$ cat src/rtl/bridge_pkg.sv
// Shared types for the sram-to-AXI3 bridge: FSM states, AXI constants,
// and the latched request bundle.
package bridge_pkg;

  typedef enum logic [2:0] {
    S_IDLE,
    S_AR,
    S_R,
    S_AW_W,
    S_B
  } state_e;

  localparam logic [1:0] AXI_BURST_INCR = 2'b01;
  localparam logic [2:0] AXI_SIZE_1B = 3'd0;
  localparam logic [2:0] AXI_SIZE_2B = 3'd1;
  localparam logic [2:0] AXI_SIZE_4B = 3'd2;
  localparam logic [2:0] AXI_SIZE_8B = 3'd3;

  localparam int ID_W = 4;
  localparam int REQ_ADDR_W = 64;
  localparam int REQ_DATA_W = 64;
  localparam int REQ_STRB_W = REQ_DATA_W / 8;

  // Sized for the widest build; the top uses the low bits.
  typedef struct packed {
    logic                  wr;
    logic [2:0]            size;
    logic [REQ_ADDR_W-1:0] addr;
    logic [REQ_DATA_W-1:0] wdata;
    logic [REQ_STRB_W-1:0] wstrb;
    logic [ID_W-1:0]       grant;
  } req_t;

endpackage

$ cat src/rtl/sram_axi_bridge_arb.sv
// NUM_CH-way arbiter, one-hot grant. BRIDGE_RR_ARB_EN selects
// round-robin; otherwise fixed priority with the lowest index winning.
module rr_arbiter
  import bridge_pkg::*;
#(
  parameter int NUM_CH = 2
) (
  input  logic              clk,
  input  logic              rst_n,
  input  logic [NUM_CH-1:0] req,
  input  logic              accept,
  output logic [NUM_CH-1:0] gnt,
  output logic [ID_W-1:0]   gnt_idx
);

  logic [ID_W-1:0] ptr_q;
  logic [ID_W-1:0] ptr_d;
  logic [ID_W-1:0] base;

`ifdef BRIDGE_RR_ARB_EN
  assign base = ptr_q;
`else
  logic unused_ptr;
  assign base = '0;
  assign unused_ptr = ^ptr_q;
`endif

  // Walk from the lowest priority up so the highest one is written last.
  always_comb begin
    int c;
    gnt = '0;
    gnt_idx = '0;
    for (int i = NUM_CH - 1; i >= 0; i--) begin
      c = int'(base) + i;
      if (c >= NUM_CH) c = c - NUM_CH;
      if (req[c]) begin
        gnt = '0;
        gnt[c] = 1'b1;
        gnt_idx = ID_W'(c);
      end
    end
  end

  always_comb begin
    ptr_d = ptr_q;
    if (accept) begin
      if (gnt_idx == ID_W'(NUM_CH - 1)) ptr_d = '0;
      else ptr_d = gnt_idx + 1'b1;
    end
  end

  always_ff @(posedge clk or negedge rst_n) begin
    if (!rst_n) ptr_q <= '0;
    else ptr_q <= ptr_d;
  end

endmodule

$ cat src/rtl/sram_axi_bridge.sv
// Merges NUM_CH sram-like channels onto one AXI3 master, single beat,
// one transaction outstanding. Arbitration mode: BRIDGE_RR_ARB_EN.
module sram_axi_bridge
  import bridge_pkg::*;
#(
  parameter int NUM_CH = 2,
  parameter int ADDR_W = 32,
  parameter int DATA_W = 32
) (
  input  logic                       clk,
  input  logic                       resetn,
  input  logic [NUM_CH-1:0]          ch_req,
  input  logic [NUM_CH-1:0]          ch_wr,
  input  logic [NUM_CH*3-1:0]        ch_size,
  input  logic [NUM_CH*ADDR_W-1:0]   ch_addr,
  input  logic [NUM_CH*DATA_W-1:0]   ch_wdata,
  input  logic [NUM_CH*DATA_W/8-1:0] ch_wstrb,
  output logic [NUM_CH-1:0]          ch_addr_ok,
  output logic [NUM_CH-1:0]          ch_data_ok,
  output logic [DATA_W-1:0]          ch_rdata,
  output logic [3:0]                 arid,
  output logic [ADDR_W-1:0]          araddr,
  output logic [3:0]                 arlen,
  output logic [2:0]                 arsize,
  output logic [1:0]                 arburst,
  output logic                       arvalid,
  input  logic                       arready,
  input  logic [3:0]                 rid,
  input  logic [DATA_W-1:0]          rdata,
  input  logic [1:0]                 rresp,
  input  logic                       rlast,
  input  logic                       rvalid,
  output logic                       rready,
  output logic [3:0]                 awid,
  output logic [ADDR_W-1:0]          awaddr,
  output logic [3:0]                 awlen,
  output logic [2:0]                 awsize,
  output logic [1:0]                 awburst,
  output logic                       awvalid,
  input  logic                       awready,
  output logic [3:0]                 wid,
  output logic [DATA_W-1:0]          wdata,
  output logic [DATA_W/8-1:0]        wstrb,
  output logic                       wlast,
  output logic                       wvalid,
  input  logic                       wready,
  input  logic [3:0]                 bid,
  input  logic [1:0]                 bresp,
  input  logic                       bvalid,
  output logic                       bready
);

  localparam int STRB_W = DATA_W / 8;

  state_e state_q, state_d;
  req_t   req_q, req_d, sel;
  logic   arvalid_q, arvalid_d;
  logic   aw_pend_q, aw_pend_d;
  logic   w_pend_q, w_pend_d;

  logic [NUM_CH-1:0] gnt;
  logic [ID_W-1:0]   gnt_idx;
  logic              accept;
  logic              done;

  assign accept = (state_q == S_IDLE) && (|ch_req);

  rr_arbiter #(
    .NUM_CH(NUM_CH)
  ) u_arb (
    .clk    (clk),
    .rst_n  (resetn),
    .req    (ch_req),
    .accept (accept),
    .gnt    (gnt),
    .gnt_idx(gnt_idx)
  );

  always_comb begin
    sel = '0;
    for (int i = 0; i < NUM_CH; i++) begin
      if (gnt[i]) begin
        sel.wr = ch_wr[i];
        sel.size = ch_size[i*3 +: 3];
        sel.addr[ADDR_W-1:0] = ch_addr[i*ADDR_W +: ADDR_W];
        sel.wdata[DATA_W-1:0] = ch_wdata[i*DATA_W +: DATA_W];
        sel.wstrb[STRB_W-1:0] = ch_wstrb[i*STRB_W +: STRB_W];
      end
    end
    sel.grant = gnt_idx;
  end

  always_comb begin
    state_d = state_q;
    req_d = req_q;
    arvalid_d = arvalid_q;
    aw_pend_d = aw_pend_q;
    w_pend_d = w_pend_q;
    unique case (state_q)
      S_IDLE: begin
        if (accept) begin
          req_d = sel;
          if (sel.wr) begin
            state_d = S_AW_W;
            aw_pend_d = 1'b1;
            w_pend_d = 1'b1;
          end else begin
            state_d = S_AR;
            arvalid_d = 1'b1;
          end
        end
      end
      S_AR: begin
        if (arready) begin
          arvalid_d = 1'b0;
          state_d = S_R;
        end
      end
      S_R: begin
        if (rvalid && rlast) state_d = S_IDLE;
      end
      S_AW_W: begin
        if (awready) aw_pend_d = 1'b0;
        if (wready) w_pend_d = 1'b0;
        if (!aw_pend_d && !w_pend_d) state_d = S_B;
      end
      S_B: begin
        if (bvalid) state_d = S_IDLE;
      end
      default: state_d = S_IDLE;
    endcase
  end

  always_ff @(posedge clk or negedge resetn) begin
    if (!resetn) begin
      state_q   <= S_IDLE;
      req_q     <= '0;
      arvalid_q <= 1'b0;
      aw_pend_q <= 1'b0;
      w_pend_q  <= 1'b0;
    end else begin
      state_q   <= state_d;
      req_q     <= req_d;
      arvalid_q <= arvalid_d;
      aw_pend_q <= aw_pend_d;
      w_pend_q  <= w_pend_d;
    end
  end

  assign done = ((state_q == S_R) && rvalid && rlast) ||
                ((state_q == S_B) && bvalid);

  assign ch_addr_ok = accept ? gnt : '0;
  assign ch_data_ok = done ? (NUM_CH'(1) << req_q.grant) : '0;
  assign ch_rdata = ((state_q == S_R) && rvalid) ? rdata : '0;

  assign arid    = req_q.grant;
  assign araddr  = req_q.addr[ADDR_W-1:0];
  assign arlen   = 4'd0;
  assign arsize  = req_q.size;
  assign arburst = AXI_BURST_INCR;
  assign arvalid = arvalid_q;
  assign rready  = (state_q == S_R);

  assign awid    = req_q.grant;
  assign awaddr  = req_q.addr[ADDR_W-1:0];
  assign awlen   = 4'd0;
  assign awsize  = req_q.size;
  assign awburst = AXI_BURST_INCR;
  assign awvalid = aw_pend_q;

  assign wid    = req_q.grant;
  assign wdata  = req_q.wdata[DATA_W-1:0];
  assign wstrb  = req_q.wstrb[STRB_W-1:0];
  assign wlast  = 1'b1;
  assign wvalid = w_pend_q;
  assign bready = (state_q == S_B);

  // Responses carry no information the core uses; errors complete normally.
  logic unused_ok;
  assign unused_ok = ^{rid, rresp, bid, bresp, req_q};

endmodule

$ cat config.mk
export PLATFORM = ihp-sg13g2
export DESIGN_NAME = sram_axi_bridge
export DESIGN_NICKNAME = d
export VERILOG_FILES = /design/src/rtl/bridge_pkg.sv /design/src/rtl/sram_axi_bridge_arb.sv /design/src/rtl/sram_axi_bridge.sv
export SDC_FILE = /design/constraint.sdc
export NUM_CORES = 1
export LEC_CHECK = 0
export BUFFER_PORTS_ARGS = -buffer_cell sg13g2_buf_2
export CAP_MARGIN = 15
export CELL_PAD_IN_SITES_DETAIL_PLACEMENT = 0
export CELL_PAD_IN_SITES_GLOBAL_PLACEMENT = 1
export CORE_UTILIZATION = 34
export CTS_BUF_LIST = sg13g2_buf_8
export DETAILED_ROUTE_END_ITERATION = 6
export PLACE_DENSITY_LB_ADDON = 0.1
export RECOVER_POWER = 25
export SETUP_SLACK_MARGIN = 0.1
export SLEW_MARGIN = 10
export SYNTH_ARGS = -nofsm -noshare
export SYNTH_HDL_FRONTEND = slang
export SYNTH_HIERARCHICAL = 1
export SYNTH_SLANG_ARGS = --single-unit
$ cat constraint.sdc
create_clock -name clk -period 1.7 [get_ports clk]
set_input_delay 0.085 -clock clk [delete_from_list [all_inputs] [get_ports clk]]
set_output_delay 0.085 -clock clk [all_outputs]
set_load 0.02 [all_outputs]
# --- Yosys cells after proc, flatten, opt, wreduce, memory -nomap -nowiden ---
# Cells that the tools add are included.
word_totals:
  register_bits: 81
  in_bits: 198
  output_inout_bits: 172
  wordCells: 72
op_classes:
  eq_ne: 11
  shift: 1
  n_mux: 34
  n_reduce_logical: 17
ops:
  columns: ["cell", "n"]
  rows:
  - ["32-bit 2-to-1 mux", 5]
  - ["4-bit 2-to-1 mux", 5]
  - ["3-bit 2-to-1 mux", 5]
  - ["3-bit one-hot mux with 5 select lines", 1]
  - ["2-bit inequality test, second input constant", 6]
  - ["1-bit 2-to-1 mux", 10]
  - ["2-bit 2-to-1 mux", 5]
  - ["3-bit by 2-bit equality test with 1-bit output, second input constant", 2]
  - ["1-bit logical AND", 6]
  - ["1-bit one-hot mux with 2 select lines", 3]
  - ["5-bit AND reduction", 1]
  - ["4-bit AND reduction", 1]
  - ["2-bit nonzero test", 2]
  - ["1-bit by 4-bit left shift with 2-bit output, first input constant", 1]
  - ["3-bit by 1-bit equality test with 1-bit output, second input constant", 1]
  - ["3-bit equality test, second input constant", 1]
  - ["3-bit zero test", 1]
  - ["3-bit AND reduction", 1]
  - ["1-bit zero test", 2]
  - ["2-bit by 1-bit inequality test with 1-bit output, second input constant", 1]
  - ["2-bit AND reduction", 1]
  - ["2-bit OR reduction", 1]
  - ["1-bit logical OR", 1]

# --- Longest topological paths before layout ---
# Gate-level depths: netlist (run 1).
logic_depth:
  depth_word: 7
  ltp_mapped: 7
  mapped_depth_nobuf: 5

# --- By module ---
# The synthesis (run 1) kept the hierarchy.
modules_own_cells:
  columns: ["mod", "n_inst", "cells_each", "area_each_um2", "seq_area_each_um2"]
  rows:
  - ["sram_axi_bridge", 1, 555, 8376.1, 3968.1]
  - ["rr_arbiter", 1, 7, 56.2, 0.0]

# --- Worst setup path before layout (run 1) ---
# Ideal clock, no wire load.
synth_path:
  kind: "reg2out"
  start: "register state_q[1]"
  end: "output ch_rdata[10]"
  arrival_time_ns: 1.011
  required_time_ns: 1.615
  setup_slack_ns: 0.604
  stages_incl_launch_ff: 8
  path_buffers: 3
  cell_sequence: "dfrbpq_1 buf_16 nor2b_2 nor2b_2 and2_2 buf_8 buf_16 and2_1"
synth_via:
  elab_chain_cells: 3
synth_rtl:
  columns: ["item", "line_no", "text"]
  rows:
  - ["from (decl)", "sram_axi_bridge.sv:55", "state_e state_q, state_d;"]
  - ["from (signal assigned)", "sram_axi_bridge.sv:142", "state_q <= state_d;"]
  - ["3-bit by 2-bit equality test with 1-bit output", null, null]
  - ["via rready", "sram_axi_bridge.sv:33", "output logic rready,"]
  - ["1-bit logical AND", "sram_axi_bridge.sv:155", "assign ch_rdata = ((state_q == S_R) && rvalid) ? rdata : '0;"]
  - ["32-bit 2-to-1 mux", "sram_axi_bridge.sv:155", null]
  - ["to (decl)", "sram_axi_bridge.sv:20", "output logic [DATA_W-1:0] ch_rdata,"]
# The timed path passes the listed nets, and every way through them passes these cells.

# --- Final worst setup path (run 1) ---
layout_path:
  start: "register state_q[1]"
  end: "output ch_rdata[7]"
layout_via:
  elab_chain_cells: 3
layout_rtl:
  columns: ["item", "line_no"]
  rows:
  - ["3-bit by 2-bit equality test with 1-bit output", "sram_axi_bridge.sv:155"]
  - ["1-bit logical AND", "sram_axi_bridge.sv:155"]
  - ["32-bit 2-to-1 mux", "sram_axi_bridge.sv:155"]
# No other way between the ends.

==> results of run 1 <==
[layer usage]
| layer | part of all wire (%) | up-vias | GRT usage (%) |
|---|---|---|---|
| Metal4 | 1.1 | 2 | 0 |
| Metal5 | 0.023 | - | 0 |
| Metal2 | 52 | 2144 | 21.6 |
| Metal1 | - | 2635 | - |
| Metal3 | 47 | 60 | 15.0 |
[cells in the mapped netlist, drive strengths merged (3+ instances only)]
| cell | number |
|---|---|
| buf | 109 |
| and2 | 36 |
| nor2 | 74 |
| dfrbpq | 81 |
| nor3 | 3 |
| mux2 | 3 |
| inv | 6 |
| a22oi | 74 |
| nor4 | 3 |
| a21oi | 74 |
| nor2b | 76 |
| nand3 | 4 |
| nand2 | 7 |
| o21ai | 4 |
[cells by family after synthesis]
group                  share of synthesized area [%]
DFF                                             47.1
other                                          0.258
AOI/OAI and AO/OA                               18.2
muxes                                          0.646
and+or+nand+nor                                 20.9
buffers and inverters                           13.0
[metrics by stage]
stage | total power, mW | area, um^2 | hold slack (ps) | std cells | setup slack [ps]
after floorplan | 6.81 | 8530 | 166 | 575 | 604
after global placement | 8.22 | 11300 | 255 | 901 | 428
after detailed placement | 8.29 | 11300 | 254 | 901 | 381
after CTS | 9.59 | 11800 | 2.26 | 933 | 115
after global routing | 10.0 | 11800 | 71.9 | 935 | 153
final | 9.45 | 11800 | 86.2 | 935 | 258
[final timing paths]
kind                                           to                    from  slack [ps]  cells past startpoint
max                                   ch_rdata[7]  state_q[1]$_DFFE_PN0P_         260                      7
min                         wdata[17]$_DFFE_PN0P_            ch_wdata[49]          90                      3
max reg2reg                araddr[16]$_DFFE_PN0P_  state_q[2]$_DFFE_PN0P_         470                      6
min reg2reg                  wdata[9]$_DFFE_PN0P_    wdata[9]$_DFFE_PN0P_         300                      2
max in group asynchronous   wdata[20]$_DFFE_PN0P_                  resetn         950                      3
min in group asynchronous   wdata[15]$_DFFE_PN0P_                  resetn         180                      1
[final cells by class]
cell class	instances	area (um^2)	area share, %
inverters	6	32.7	0.278
clock buffers	17	401	3.41
tie cells	16	116	0.988
clock inverters	15	81.6	0.695
multi-input cells	363	3350	28.5
repair buffers	437	3800	32.4
flip-flops and latches	81	3970	33.8
[repair_timing]
item	in CTS	in global routing
gates resized for setup	0	1
hold buffers	0	1
endpoints found under the setup margin	0	15
hold endpoints to repair	0	1
setup buffers	0	1
[sequential cells by signal, summed over array words and instances, names as in the netlist]
register,count
state_q,3
arvalid,1
arid,4
wdata,32
wvalid,1
wstrb,4
awvalid,1
araddr,32
arsize,3
[power by group through the flow]
stage / Sequential (mW) / Combinational, mW / Clock, mW
finish: 4.40 / 3.78 / 1.27
global route: 4.51 / 4.13 / 1.38
CTS: 4.42 / 3.85 / 1.31
detailed placement: 4.43 / 3.86 / 0
global placement: 4.41 / 3.82 / 0
floorplan: 4.81 / 1.99 / 0
[tightest hold or removal path, cell delays in order]
cell and delay (ps):
buf_2 60, a22oi_1 80, a21oi_1 60
==> metrics.md, run 1 <==
| Metric | Value |
|---|---|
| Netlist cell types | `26` |
| Synthesized flop and latch total | `81` |
| Area growth syn-to-layout | `39.4%` |
| Max-fanout violation count | `1` |
| Commonest non-fill, non-tap cell in the layout | `buf_2` |
| Drt first pass iters | `4` |
| First-pass GRT wire length | `37.0 mm` |
| Die W | `193 um` |
| Max-cap viol count | `0` |
| Avg Synthesized Cell Area | `15.0 um^2` |
| Fin Setup TNS | `0 ps` |
| Vias per cell | `5.18` |
| Switching Share | `34.3%` |
| I/O Buffers | `344` |
| Area share of the largest cell type after synthesis | `47.1%` |
| Unrepaired setup endpoints after global routing | `false` |
| Critical path's largest stage delay | `230 ps` |
| Flop pwr share | `46.6%` |
| Failing checks | `max-fanout violations` |
| Primary FF master, synth | `dfrbpq_1` |
| Placeable Area | `24300 um^2` |
| Initial antenna violation count | `0` |
| Clock tree from TritonCTS | `done` |
| Clk pwr share | `13.5%` |
| Die area | `37100 um^2` |
| Achievable Freq | `694 MHz` |
| Buf+Inv Stages, Crit Path | `3` |
| Ports | `370` |
| Filler cells | `1510` |
| Slew Limit Fails | `0` |
| Final Skew | `2.50 ps` |
| Startpoint type of the worst setup path | `flip-flop` |
| Number of global-route vias before repair | `5175` |
| Clock period minus worst slack | `1440 ps` |
| Crit share post-route | `84.8%` |
| CP top delay family | `simple AND/OR/NAND/NOR gates` |
| Leak pwr | `852 nW` |
| Nets | `1120` |
| Post-Syn Area | `8440 um^2` |
| Via count | `4841` |
| Slew margin rel. | `90.6%` |
| Crit end category | `output pin` |
| N_taps | `0` |
| Fraction of layout cells with a size suffix above 1 | `38.4%` |
| Metal3 WL | `12.1 mm` |
| CP max stage cell | `dfrbpq_2` |
| Post-synthesis sequential area ratio | `47.1%` |
| HP Class | `primary input to flip-flop` |
| Max clock buf depth | `2` |
| WL/cell | `27.7 um` |
| Final core utilization | `48.3%` |
| P_sw | `3.24 mW` |
| Ys Warns | `4` |
| Synth area leader | `dfrbpq_1` |
| Power Density | `804 nW/um^2` |
| Req. time, crit path | `1620 ps` |
| First-iteration detailed-routing DRC count | `162` |
| Num CTS Buffers | `17` |
| Die Height | `193 um` |
| Slew @ Worst Pin | `236 ps` |
| TritonCTS Sinks | `81` |
| Worst-path cell chain | `nor2b_2 > nor2b_2 > and2_2 > buf_2 > buf_1 > and2_1 > buf_2` |
| Worst skew pair latency | `230 ps` |
| Crit Path Max Fanout | `8` |
| CP arrival | `1360 ps` |
| DRC viols | `0` |
| Combinational fraction of design power | `40.0%` |
| Critical path class | `flip-flop to output pin` |
| GP Congestion | `0.615` |
| DRT Metal2 WL | `13.5 mm` |
| Post-DP HPWL | `22.4 mm` |
| Max VDD drop | `11900 uV` |
| Largest net degree at the start of global routing | `17` |
| Clock Tree Root | `buf_8` |
| Ant diodes | `0` |
| Grt total ovfl | `0` |
| Final Setup Violations | `0` |
| Fin. Hold Viols | `0` |
| ANT nets after route | `0` |
| Synth area leaders | `dfrbpq_1 (47%), a22oi_1 (9.5%), a21oi_1 (8.0%)` |
| WL final | `25.9 mm` |
| All-Layer GR Usage | `8.97%` |
| H-tree lvl count | `4` |
| Wire length on Metal4 | `293 um` |
| Cell Rows | `41` |
| CTS clk-pin slew, worst paths | `30 ps` |
| Run status | `complete, but fails checks` |
| Int Power | `6.21 mW` |
| Synthesized netlist cell count | `562` |
| Initial core utilization | `34.7%` |
| Most frequent cells in the layout | `buf_2 (334), buf_1 (101), dfrbpq_1 (80)` |
(Power assumes the default switching activity.)
==> run 2, diff against run 1 <==
--- a/config.mk
+++ b/config.mk
@@ -9,7 +9,7 @@
 export CAP_MARGIN = 15
 export CELL_PAD_IN_SITES_DETAIL_PLACEMENT = 0
 export CELL_PAD_IN_SITES_GLOBAL_PLACEMENT = 1
-export CORE_UTILIZATION = 34
+export CORE_UTILIZATION = 29
 export CTS_BUF_LIST = sg13g2_buf_8
 export DETAILED_ROUTE_END_ITERATION = 6
 export PLACE_DENSITY_LB_ADDON = 0.1
==> constraint.sdc (replaced) <==
create_clock -name clk -period 1.15 [get_ports clk]
set_input_delay 0.0575 -clock clk [delete_from_list [all_inputs] [get_ports clk]]
set_output_delay 0.0575 -clock clk [all_outputs]
set_load 0.02 [all_outputs]
==> metrics.md, run 2 (synthesis gave the netlist of run 1 again) <==
| Metric | Value |
|---|---|
| Run status | `complete, but fails checks` |
| Flop pwr share | `40.7% (-5.9 points)` |
| Max-fanout violation count | `1 (unchanged)` |
| Max clock buf depth | `2 (unchanged)` |
| Unrepaired setup endpoints after global routing | `true` |
| FF-to-FF Start | `state_q[1]$_DFFE_PN0P_` |
| Most frequent cells in the layout | `buf_2 (332), buf_8 (84), dfrbpq_1 (78)` |
| Largest net degree at the start of global routing | `17 (unchanged)` |
| Vias per cell | `5.19 (+0.17%)` |
| Area growth syn-to-layout | `58.5%` |
| Crit path to | `arid[1]$_DFFE_PN0P_` |
| Ant diodes | `0 (unchanged)` |
| Area of the multi-input gates | `3450 um^2 (+3.1%)` |
| DRC viols | `0 (unchanged)` |
| Final Skew | `2.81 ps (+0.305 ps)` |
| Metal3 WL | `13.1 mm (+8.2%)` |
| CP startpoint | `state_q[1]$_DFFE_PN0P_` |
| Int Power | `10.7 mW (+73%)` |
| First-pass GRT wire length | `40.8 mm (+10%)` |
| RR Endpoint | `arid[1]$_DFFE_PN0P_` |
| All-Layer GR Usage | `8.83% (-0.14 points)` |
| Number of global-route vias before repair | `5322 (+2.8%)` |
| Fin. Hold Viols | `0 (unchanged)` |
| Combinational fraction of design power | `47.3% (+7.3 points)` |
| Num CTS Buffers | `17 (unchanged)` |
| Achievable Freq | `832 MHz` |
| Register area | `3970 um^2 (about the same)` |
| GP Congestion | `0.610 (-0.76%)` |
| Nets | `1151 (+2.8%)` |
| Die area | `42300 um^2 (+14%)` |
| Final setup margin | `-52.0 ps (-310 ps)` |
| Clk pwr share | `12.0% (-1.5 points)` |
| Failing checks | `max-fanout violations, negative setup slack` |
| Die Height | `206 um (+6.8%)` |
| Die W | `206 um (+6.8%)` |
| Initial antenna violation count | `0 (unchanged)` |
| Clock tree from TritonCTS | `done` |
| Drt first pass iters | `4 (unchanged)` |
| CP arrival | `1320 ps (-40 ps)` |
| Max-cap viol count | `0 (unchanged)` |
| Clock Tree Root | `buf_8` |
| H-tree lvl count | `4 (unchanged)` |
| Worst-case reg-to-reg path depth | `9 (+3)` |
| Design Area, Final | `13400 um^2 (+14%)` |
| Req. time, crit path | `1260 ps (-360 ps)` |
| HP Class | `primary input to flip-flop` |
| Crit share post-route | `105%` |
| Leak pwr | `1040 nW (+22%)` |
| First-iteration detailed-routing DRC count | `197 (+22%)` |
| Wire length on Metal4 | `665 um (+130%)` |
| Grt total ovfl | `0 (unchanged)` |
| Post-DP Area | `11700 um^2 (+3.4%)` |
| Startpoint type of the worst setup path | `flip-flop` |
| Slew @ Worst Pin | `225 ps (-10.6 ps)` |
| Clock period minus worst slack | `1200 ps` |
| Commonest non-fill, non-tap cell in the layout | `buf_2` |
| Worst hold slack | `57.8 ps (-28.5 ps)` |
| Power Density | `1190 nW/um^2 (+48%)` |
| Cell Rows | `44 (+7.3%)` |
| TritonCTS Sinks | `81 (unchanged)` |
| Switching Share | `32.6% (-1.7 points)` |
| Final Setup Violations | `36 (+36)` |
| Dpl cells | `912 (+1.2%)` |
| WL/cell | `30.0 um (+8.1%)` |
| ANT nets after route | `0 (unchanged)` |
| Setup WS pre-CTS | `37.1 ps (-344 ps)` |
| Worst skew pair latency | `230 ps (about the same)` |
| DRT Metal2 WL | `15.2 mm (+12%)` |
| Critical path class | `flip-flop to flip-flop` |
| N_taps | `0 (unchanged)` |
| Post-DP HPWL | `23.8 mm (+6.3%)` |
| Post-Layout Cell Count | `966 (+3.3%)` |
| Crit Path Max Fanout | `5 (-3)` |
| Slew margin rel. | `91.0% (+0.42 points)` |
| Worst Hold Launch | `ch_addr[31]` |
| Reg2Reg Setup Slack | `-50 ps (-520 ps)` |
| Crit end category | `flip-flop` |
| WL final | `28.9 mm (+12%)` |
| P_sw | `5.19 mW (+60%)` |
| Initial core utilization | `29.8% (-4.8 points)` |
| Placeable Area | `28300 um^2 (+16%)` |
| Max VDD drop | `16600 uV (+40%)` |
| Fraction of layout cells with a size suffix above 1 | `48.9% (+10 points)` |
| Design Power | `15.9 mW (+69%)` |
| Filler cells | `1754 (+16%)` |
| I/O Buffers | `344 (unchanged)` |
| Via count | `5010 (+3.5%)` |
| Ports | `370 (unchanged)` |
| Slew Limit Fails | `0 (unchanged)` |
| CTS clk-pin slew, worst paths | `30 ps (about the same)` |
run 2: final cells by class:
cell class	count	share of cell area, %
timing repair buffer	468	39.7
sequential	81	29.7
multi-input combinational	363	25.8
clock buffer	17	3.00
tie	16	0.869
clock inverter	15	0.611
inverter	6	0.258
run 2: worst min-delay path by stage:
| stage | slack, ps | cells after the start | endpoint |
|---|---|---|---|
| floorplan | 140 | 1 | state_q[2]$_DFFE_PN0P_ |
| global placement | 220 | 2 | state_q[2]$_DFFE_PN0P_ |
| detailed placement | 220 | 2 | state_q[2]$_DFFE_PN0P_ |
| CTS | 30 | 3 | wdata[30]$_DFFE_PN0P_ |
| global route | 30 | 3 | wdata[30]$_DFFE_PN0P_ |
| finish | 60 | 3 | araddr[31]$_DFFE_PN0P_ |
run 2: timing repair:
action	4_1_cts	5_1_grt
setup buffers	15	6
resized for setup	90	42
hold buffers	1	0
setup endpoints to repair	39	116
endpoints found under the hold margin	1	0
pin swaps	36	3
run 2: per-stage QoR:
stage	TNS [ps]	utilization (%)
global placement	0	41.3
finish	-1090	47.3
CTS	-1730	45.9
detailed placement	0	41.3
floorplan	0	-
global route	-5250	47.3
run 2: critical path, cell delays in order, from the launching register on:
cell,delay [ps]
dfrbpq_2,180
buf_2,80
buf_2,80
nor4_2,140
buf_1,110
buf_2,70
buf_8,90
buf_1,90
buf_1,90
mux2_1,160
run 2: power by group through the flow:
stage / combinational, mW / sequential, mW / clock (mW)
after floorplan: 2.97 / 7.12 / 0
final: 7.53 / 6.49 / 1.91
after detailed placement: 6.14 / 6.54 / 0
after CTS: 6.83 / 6.52 / 1.97
after global placement: 6.12 / 6.49 / 0
after global routing: 8.06 / 6.64 / 2.09
run 2: routing by layer:
layer   up-vias  GRT usage, %  share of wire [%]
Metal5        -             0                  0
Metal4        0         0.158                2.3
Metal3       78          14.5                 45
Metal2     2242          21.4                 52
Metal1     2690             -                  -
==> run 3, diff against run 2 <==
--- a/config.mk
+++ b/config.mk
@@ -18,5 +18,4 @@
 export SLEW_MARGIN = 10
 export SYNTH_ARGS = -nofsm -noshare
 export SYNTH_HDL_FRONTEND = slang
-export SYNTH_HIERARCHICAL = 1
 export SYNTH_SLANG_ARGS = --single-unit
==> metrics.md, run 3 <==
| Metric | Value |
|---|---|
| Netlist cell types | `26 (unchanged)` |
| Setup WS pre-CTS | `23.7 ps (-13.4 ps)` |
| Area share of the largest cell type after synthesis | `43.5% (-3.6 points)` |
| Via count | `5441 (+8.6%)` |
| Cell Rows | `45 (+2.3%)` |
| Crit Path Max Fanout | `8 (+3)` |
| Fin. Hold Viols | `0 (unchanged)` |
| Ant diodes | `0 (unchanged)` |
| P_sw | `5.51 mW (+6.1%)` |
| HP Class | `primary input to flip-flop` |
| Crit share post-route | `103% (-1.3 points)` |
| ANT nets after route | `0 (unchanged)` |
| H-tree lvl count | `4 (unchanged)` |
| Max-fanout violation count | `1 (unchanged)` |
| Slew @ Worst Pin | `268 ps (+43.1 ps)` |
| Post-DP HPWL | `24.8 mm (+4.2%)` |
| Most common cell in the synthesized netlist | `a22oi_1` |
| I/O Buffers | `335 (-2.6%)` |
| Achievable Freq | `842 MHz (+1.2%)` |
| First-iteration detailed-routing DRC count | `250 (+27%)` |
| Nets | `1151 (unchanged)` |
| Leak pwr | `1120 nW (+7.8%)` |
| Worst hold slack | `20.0 ps (-37.8 ps)` |
| GP Congestion | `0.598 (-2.0%)` |
| Largest net degree at the start of global routing | `17 (unchanged)` |
| Most frequent cells in the layout | `buf_2 (319), a22oi_1 (144), dfrbpq_1 (75)` |
| WL/cell | `32.2 um (+7.3%)` |
| Int Power | `10.7 mW (about the same)` |
| N_taps | `0 (unchanged)` |
| Max-cap viol count | `0 (unchanged)` |
| Slew Limit Fails | `0 (unchanged)` |
| CP arrival | `1130 ps (-190 ps)` |
| Failing checks | `max-fanout violations, negative setup slack` |
| All-Layer GR Usage | `8.99% (+0.16 points)` |
| Clock Tree Root | `buf_8` |
| Synth area leaders | `dfrbpq_1 (43%), a22oi_1 (18%), nor2b_1 (7.4%)` |
| Die Height | `209 um (+1.8%)` |
| Die area | `43700 um^2 (+3.5%)` |
| Worst skew pair latency | `230 ps (about the same)` |
| Die W | `209 um (+1.8%)` |
| Post-DP Area | `11500 um^2 (-1.0%)` |
| Design Area, Final | `13600 um^2 (+1.7%)` |
| Vias per cell | `5.71 (+10%)` |
| Combinational fraction of design power | `49.2% (+1.9 points)` |
| Synthesized flop and latch total | `78 (-3.7%)` |
| Final Setup Violations | `27 (-25%)` |
| Num CTS Buffers | `17 (unchanged)` |
| Drt first pass iters | `4 (unchanged)` |
| Avg Synthesized Cell Area | `15.8 um^2 (+5.0%)` |
| Unrepaired setup endpoints after global routing | `true` |
| Synth top cells by count | `a22oi_1 (144), dfrbpq_1 (78), nand2_1 (72), nor2b_1 (72), buf_1 (65)` |
| Switching Share | `33.9% (+1.3 points)` |
| Slew margin rel. | `89.3% (-1.7 points)` |
| Synth area leader | `dfrbpq_1` |
| Ports | `370 (unchanged)` |
| Crit end category | `output pin` |
| Synthesized netlist cell count | `558 (-0.71%)` |
| WL final | `30.6 mm (+5.9%)` |
| Commonest non-fill, non-tap cell in the layout | `buf_2` |
| CTS clk-pin slew, worst paths | `30 ps (about the same)` |
| Design Power | `16.2 mW (+2.0%)` |
| Initial antenna violation count | `0 (unchanged)` |
| Fraction of layout cells with a size suffix above 1 | `44.9% (-4.0 points)` |
| Startpoint type of the worst setup path | `flip-flop` |
| Clock tree from TritonCTS | `done` |
| Critical path class | `flip-flop to output pin` |
| Max clock buf depth | `2 (unchanged)` |
| Max VDD drop | `14000 uV (-16%)` |
| Area growth syn-to-layout | `54.5%` |
| Power Density | `1200 nW/um^2 (+0.31%)` |
| Post-Syn Area | `8800 um^2 (+4.3%)` |
| First-pass GRT wire length | `44.4 mm (+8.9%)` |
| Final Skew | `2.12 ps (-0.689 ps)` |
| TritonCTS Sinks | `78 (-3.7%)` |
| Ys Warns | `1 (-3)` |
| Initial core utilization | `29.8% (-0.087 points)` |
| Req. time, crit path | `1090 ps (-170 ps)` |
| Primary FF master, synth | `dfrbpq_1` |
| Post-synthesis sequential area ratio | `43.5% (-3.6 points)` |
| Flop pwr share | `39.7% (-1.0 points)` |
| Clk pwr share | `11.1% (-0.9 points)` |
| Clock period minus worst slack | `1190 ps (-14.8 ps)` |
| DRC viols | `0 (unchanged)` |
| Final setup margin | `-37.2 ps (+14.8 ps)` |
| Number of global-route vias before repair | `5893 (+11%)` |
| Grt total ovfl | `0 (unchanged)` |
| Placeable Area | `29600 um^2 (+4.6%)` |
| Run status | `complete, but fails checks` |
==> run 3: changes by cell type in the layout (fill, tap and decap cells not counted), moves of 17 or more <==
| cell | before | now |
|---|---|---|
| dlygate4sd3_1 | 1 | 18 |
| nand2_1 | 5 | 72 |
| nor2_1 | 73 | 7 |
| and2_2 | 31 | 7 |
| a21oi_1 | 71 | 5 |
| and2_1 | 5 | 34 |
| a22oi_1 | 74 | 144 |
==> run 3: cells by family (layout without fill, tap and decap cells) <==
| group | Yosys count | count (layout) | share of synthesized area, % |
|---|---|---|---|
| flip-flops | 78 | 78 | 43.5 |
| buffers and inverters | 114 | 489 | 17.1 |
| AO/OA/AOI/OAI | 159 | 159 | 19.4 |
| other | 2 | 22 | 0.165 |
| AND/OR/NAND/NOR | 205 | 205 | 19.9 |
==> run 3: layout make-up <==
class | instances | area [um^2]
Clock inverter | 2 | 10.9
Tie cell | 22 | 160
Timing Repair Buffer | 464 | 5690
Fill cell | 1819 | 16000
Inverter | 6 | 32.7
Clock buffer | 17 | 401
Multi-Input combinational cell | 364 | 3470
Sequential cell | 78 | 3830
==> run 3: through the flow <==
| stage | util, % | TNS (ps) | cells |
|---|---|---|---|
| floorplan | - | 0 | 578 |
| global placement | 39.1 | 0 | 894 |
| detailed placement | 39.1 | 0 | 894 |
| CTS | 44.8 | -529 | 948 |
| global route | 46.0 | -2460 | 953 |
| finish | 46.0 | -602 | 953 |
==> run 3: power by group through the flow <==
stage	clock network (mW)	logic, mW	registers, mW
after floorplan	0	3.95	6.97
after global placement	0	6.65	6.43
after detailed placement	0	6.69	6.46
after CTS	1.86	7.68	6.45
after global routing	1.96	8.52	6.59
final	1.80	7.99	6.45
==> run 3: what timing repair did <==
action | in CTS | in global routing
resized for setup | 79 | 28
endpoints found under the setup margin | 90 | 107
hold buffers | 15 | 3
pin swaps | 51 | 37
setup buffers | 20 | 2
endpoints found under the hold margin | 15 | 3
==> run 3: worst paths after layout <==
path                            slack (ps)  cells after the start                    from                     end
max in group asynchronous              370                      3                  resetn  araddr[10]$_DFFE_PN0P_
worst min register to register         300                      2     arvalid$_DFFE_PN0P_     arvalid$_DFFE_PN0P_
worst max register to register          70                      9  state_q[1]$_DFFE_PN0P_  araddr[31]$_DFFE_PN0P_
worst min-delay path                    20                      3             ch_addr[28]  araddr[28]$_DFFE_PN0P_
worst max-delay path                   -40                      7  state_q[1]$_DFFE_PN0P_             ch_rdata[8]
min in group asynchronous              220                      1                  resetn  state_q[0]$_DFFE_PN0P_
==> run 3: layer usage <==
layer / routed length, um / GRT usage [%]
Metal2: 16100 / 21.5
Metal3: 14100 / 15.1
Metal4: 408 / 0
Metal5: 0 / 0
==> run 3: worst max-delay path, stage by stage (launching register included) <==
cell and delay, ps:
dfrbpq_2 190, nor2b_2 110, and2_2 110, and2_2 130, buf_8 90, buf_16 70
and2_1 100, buf_8 90
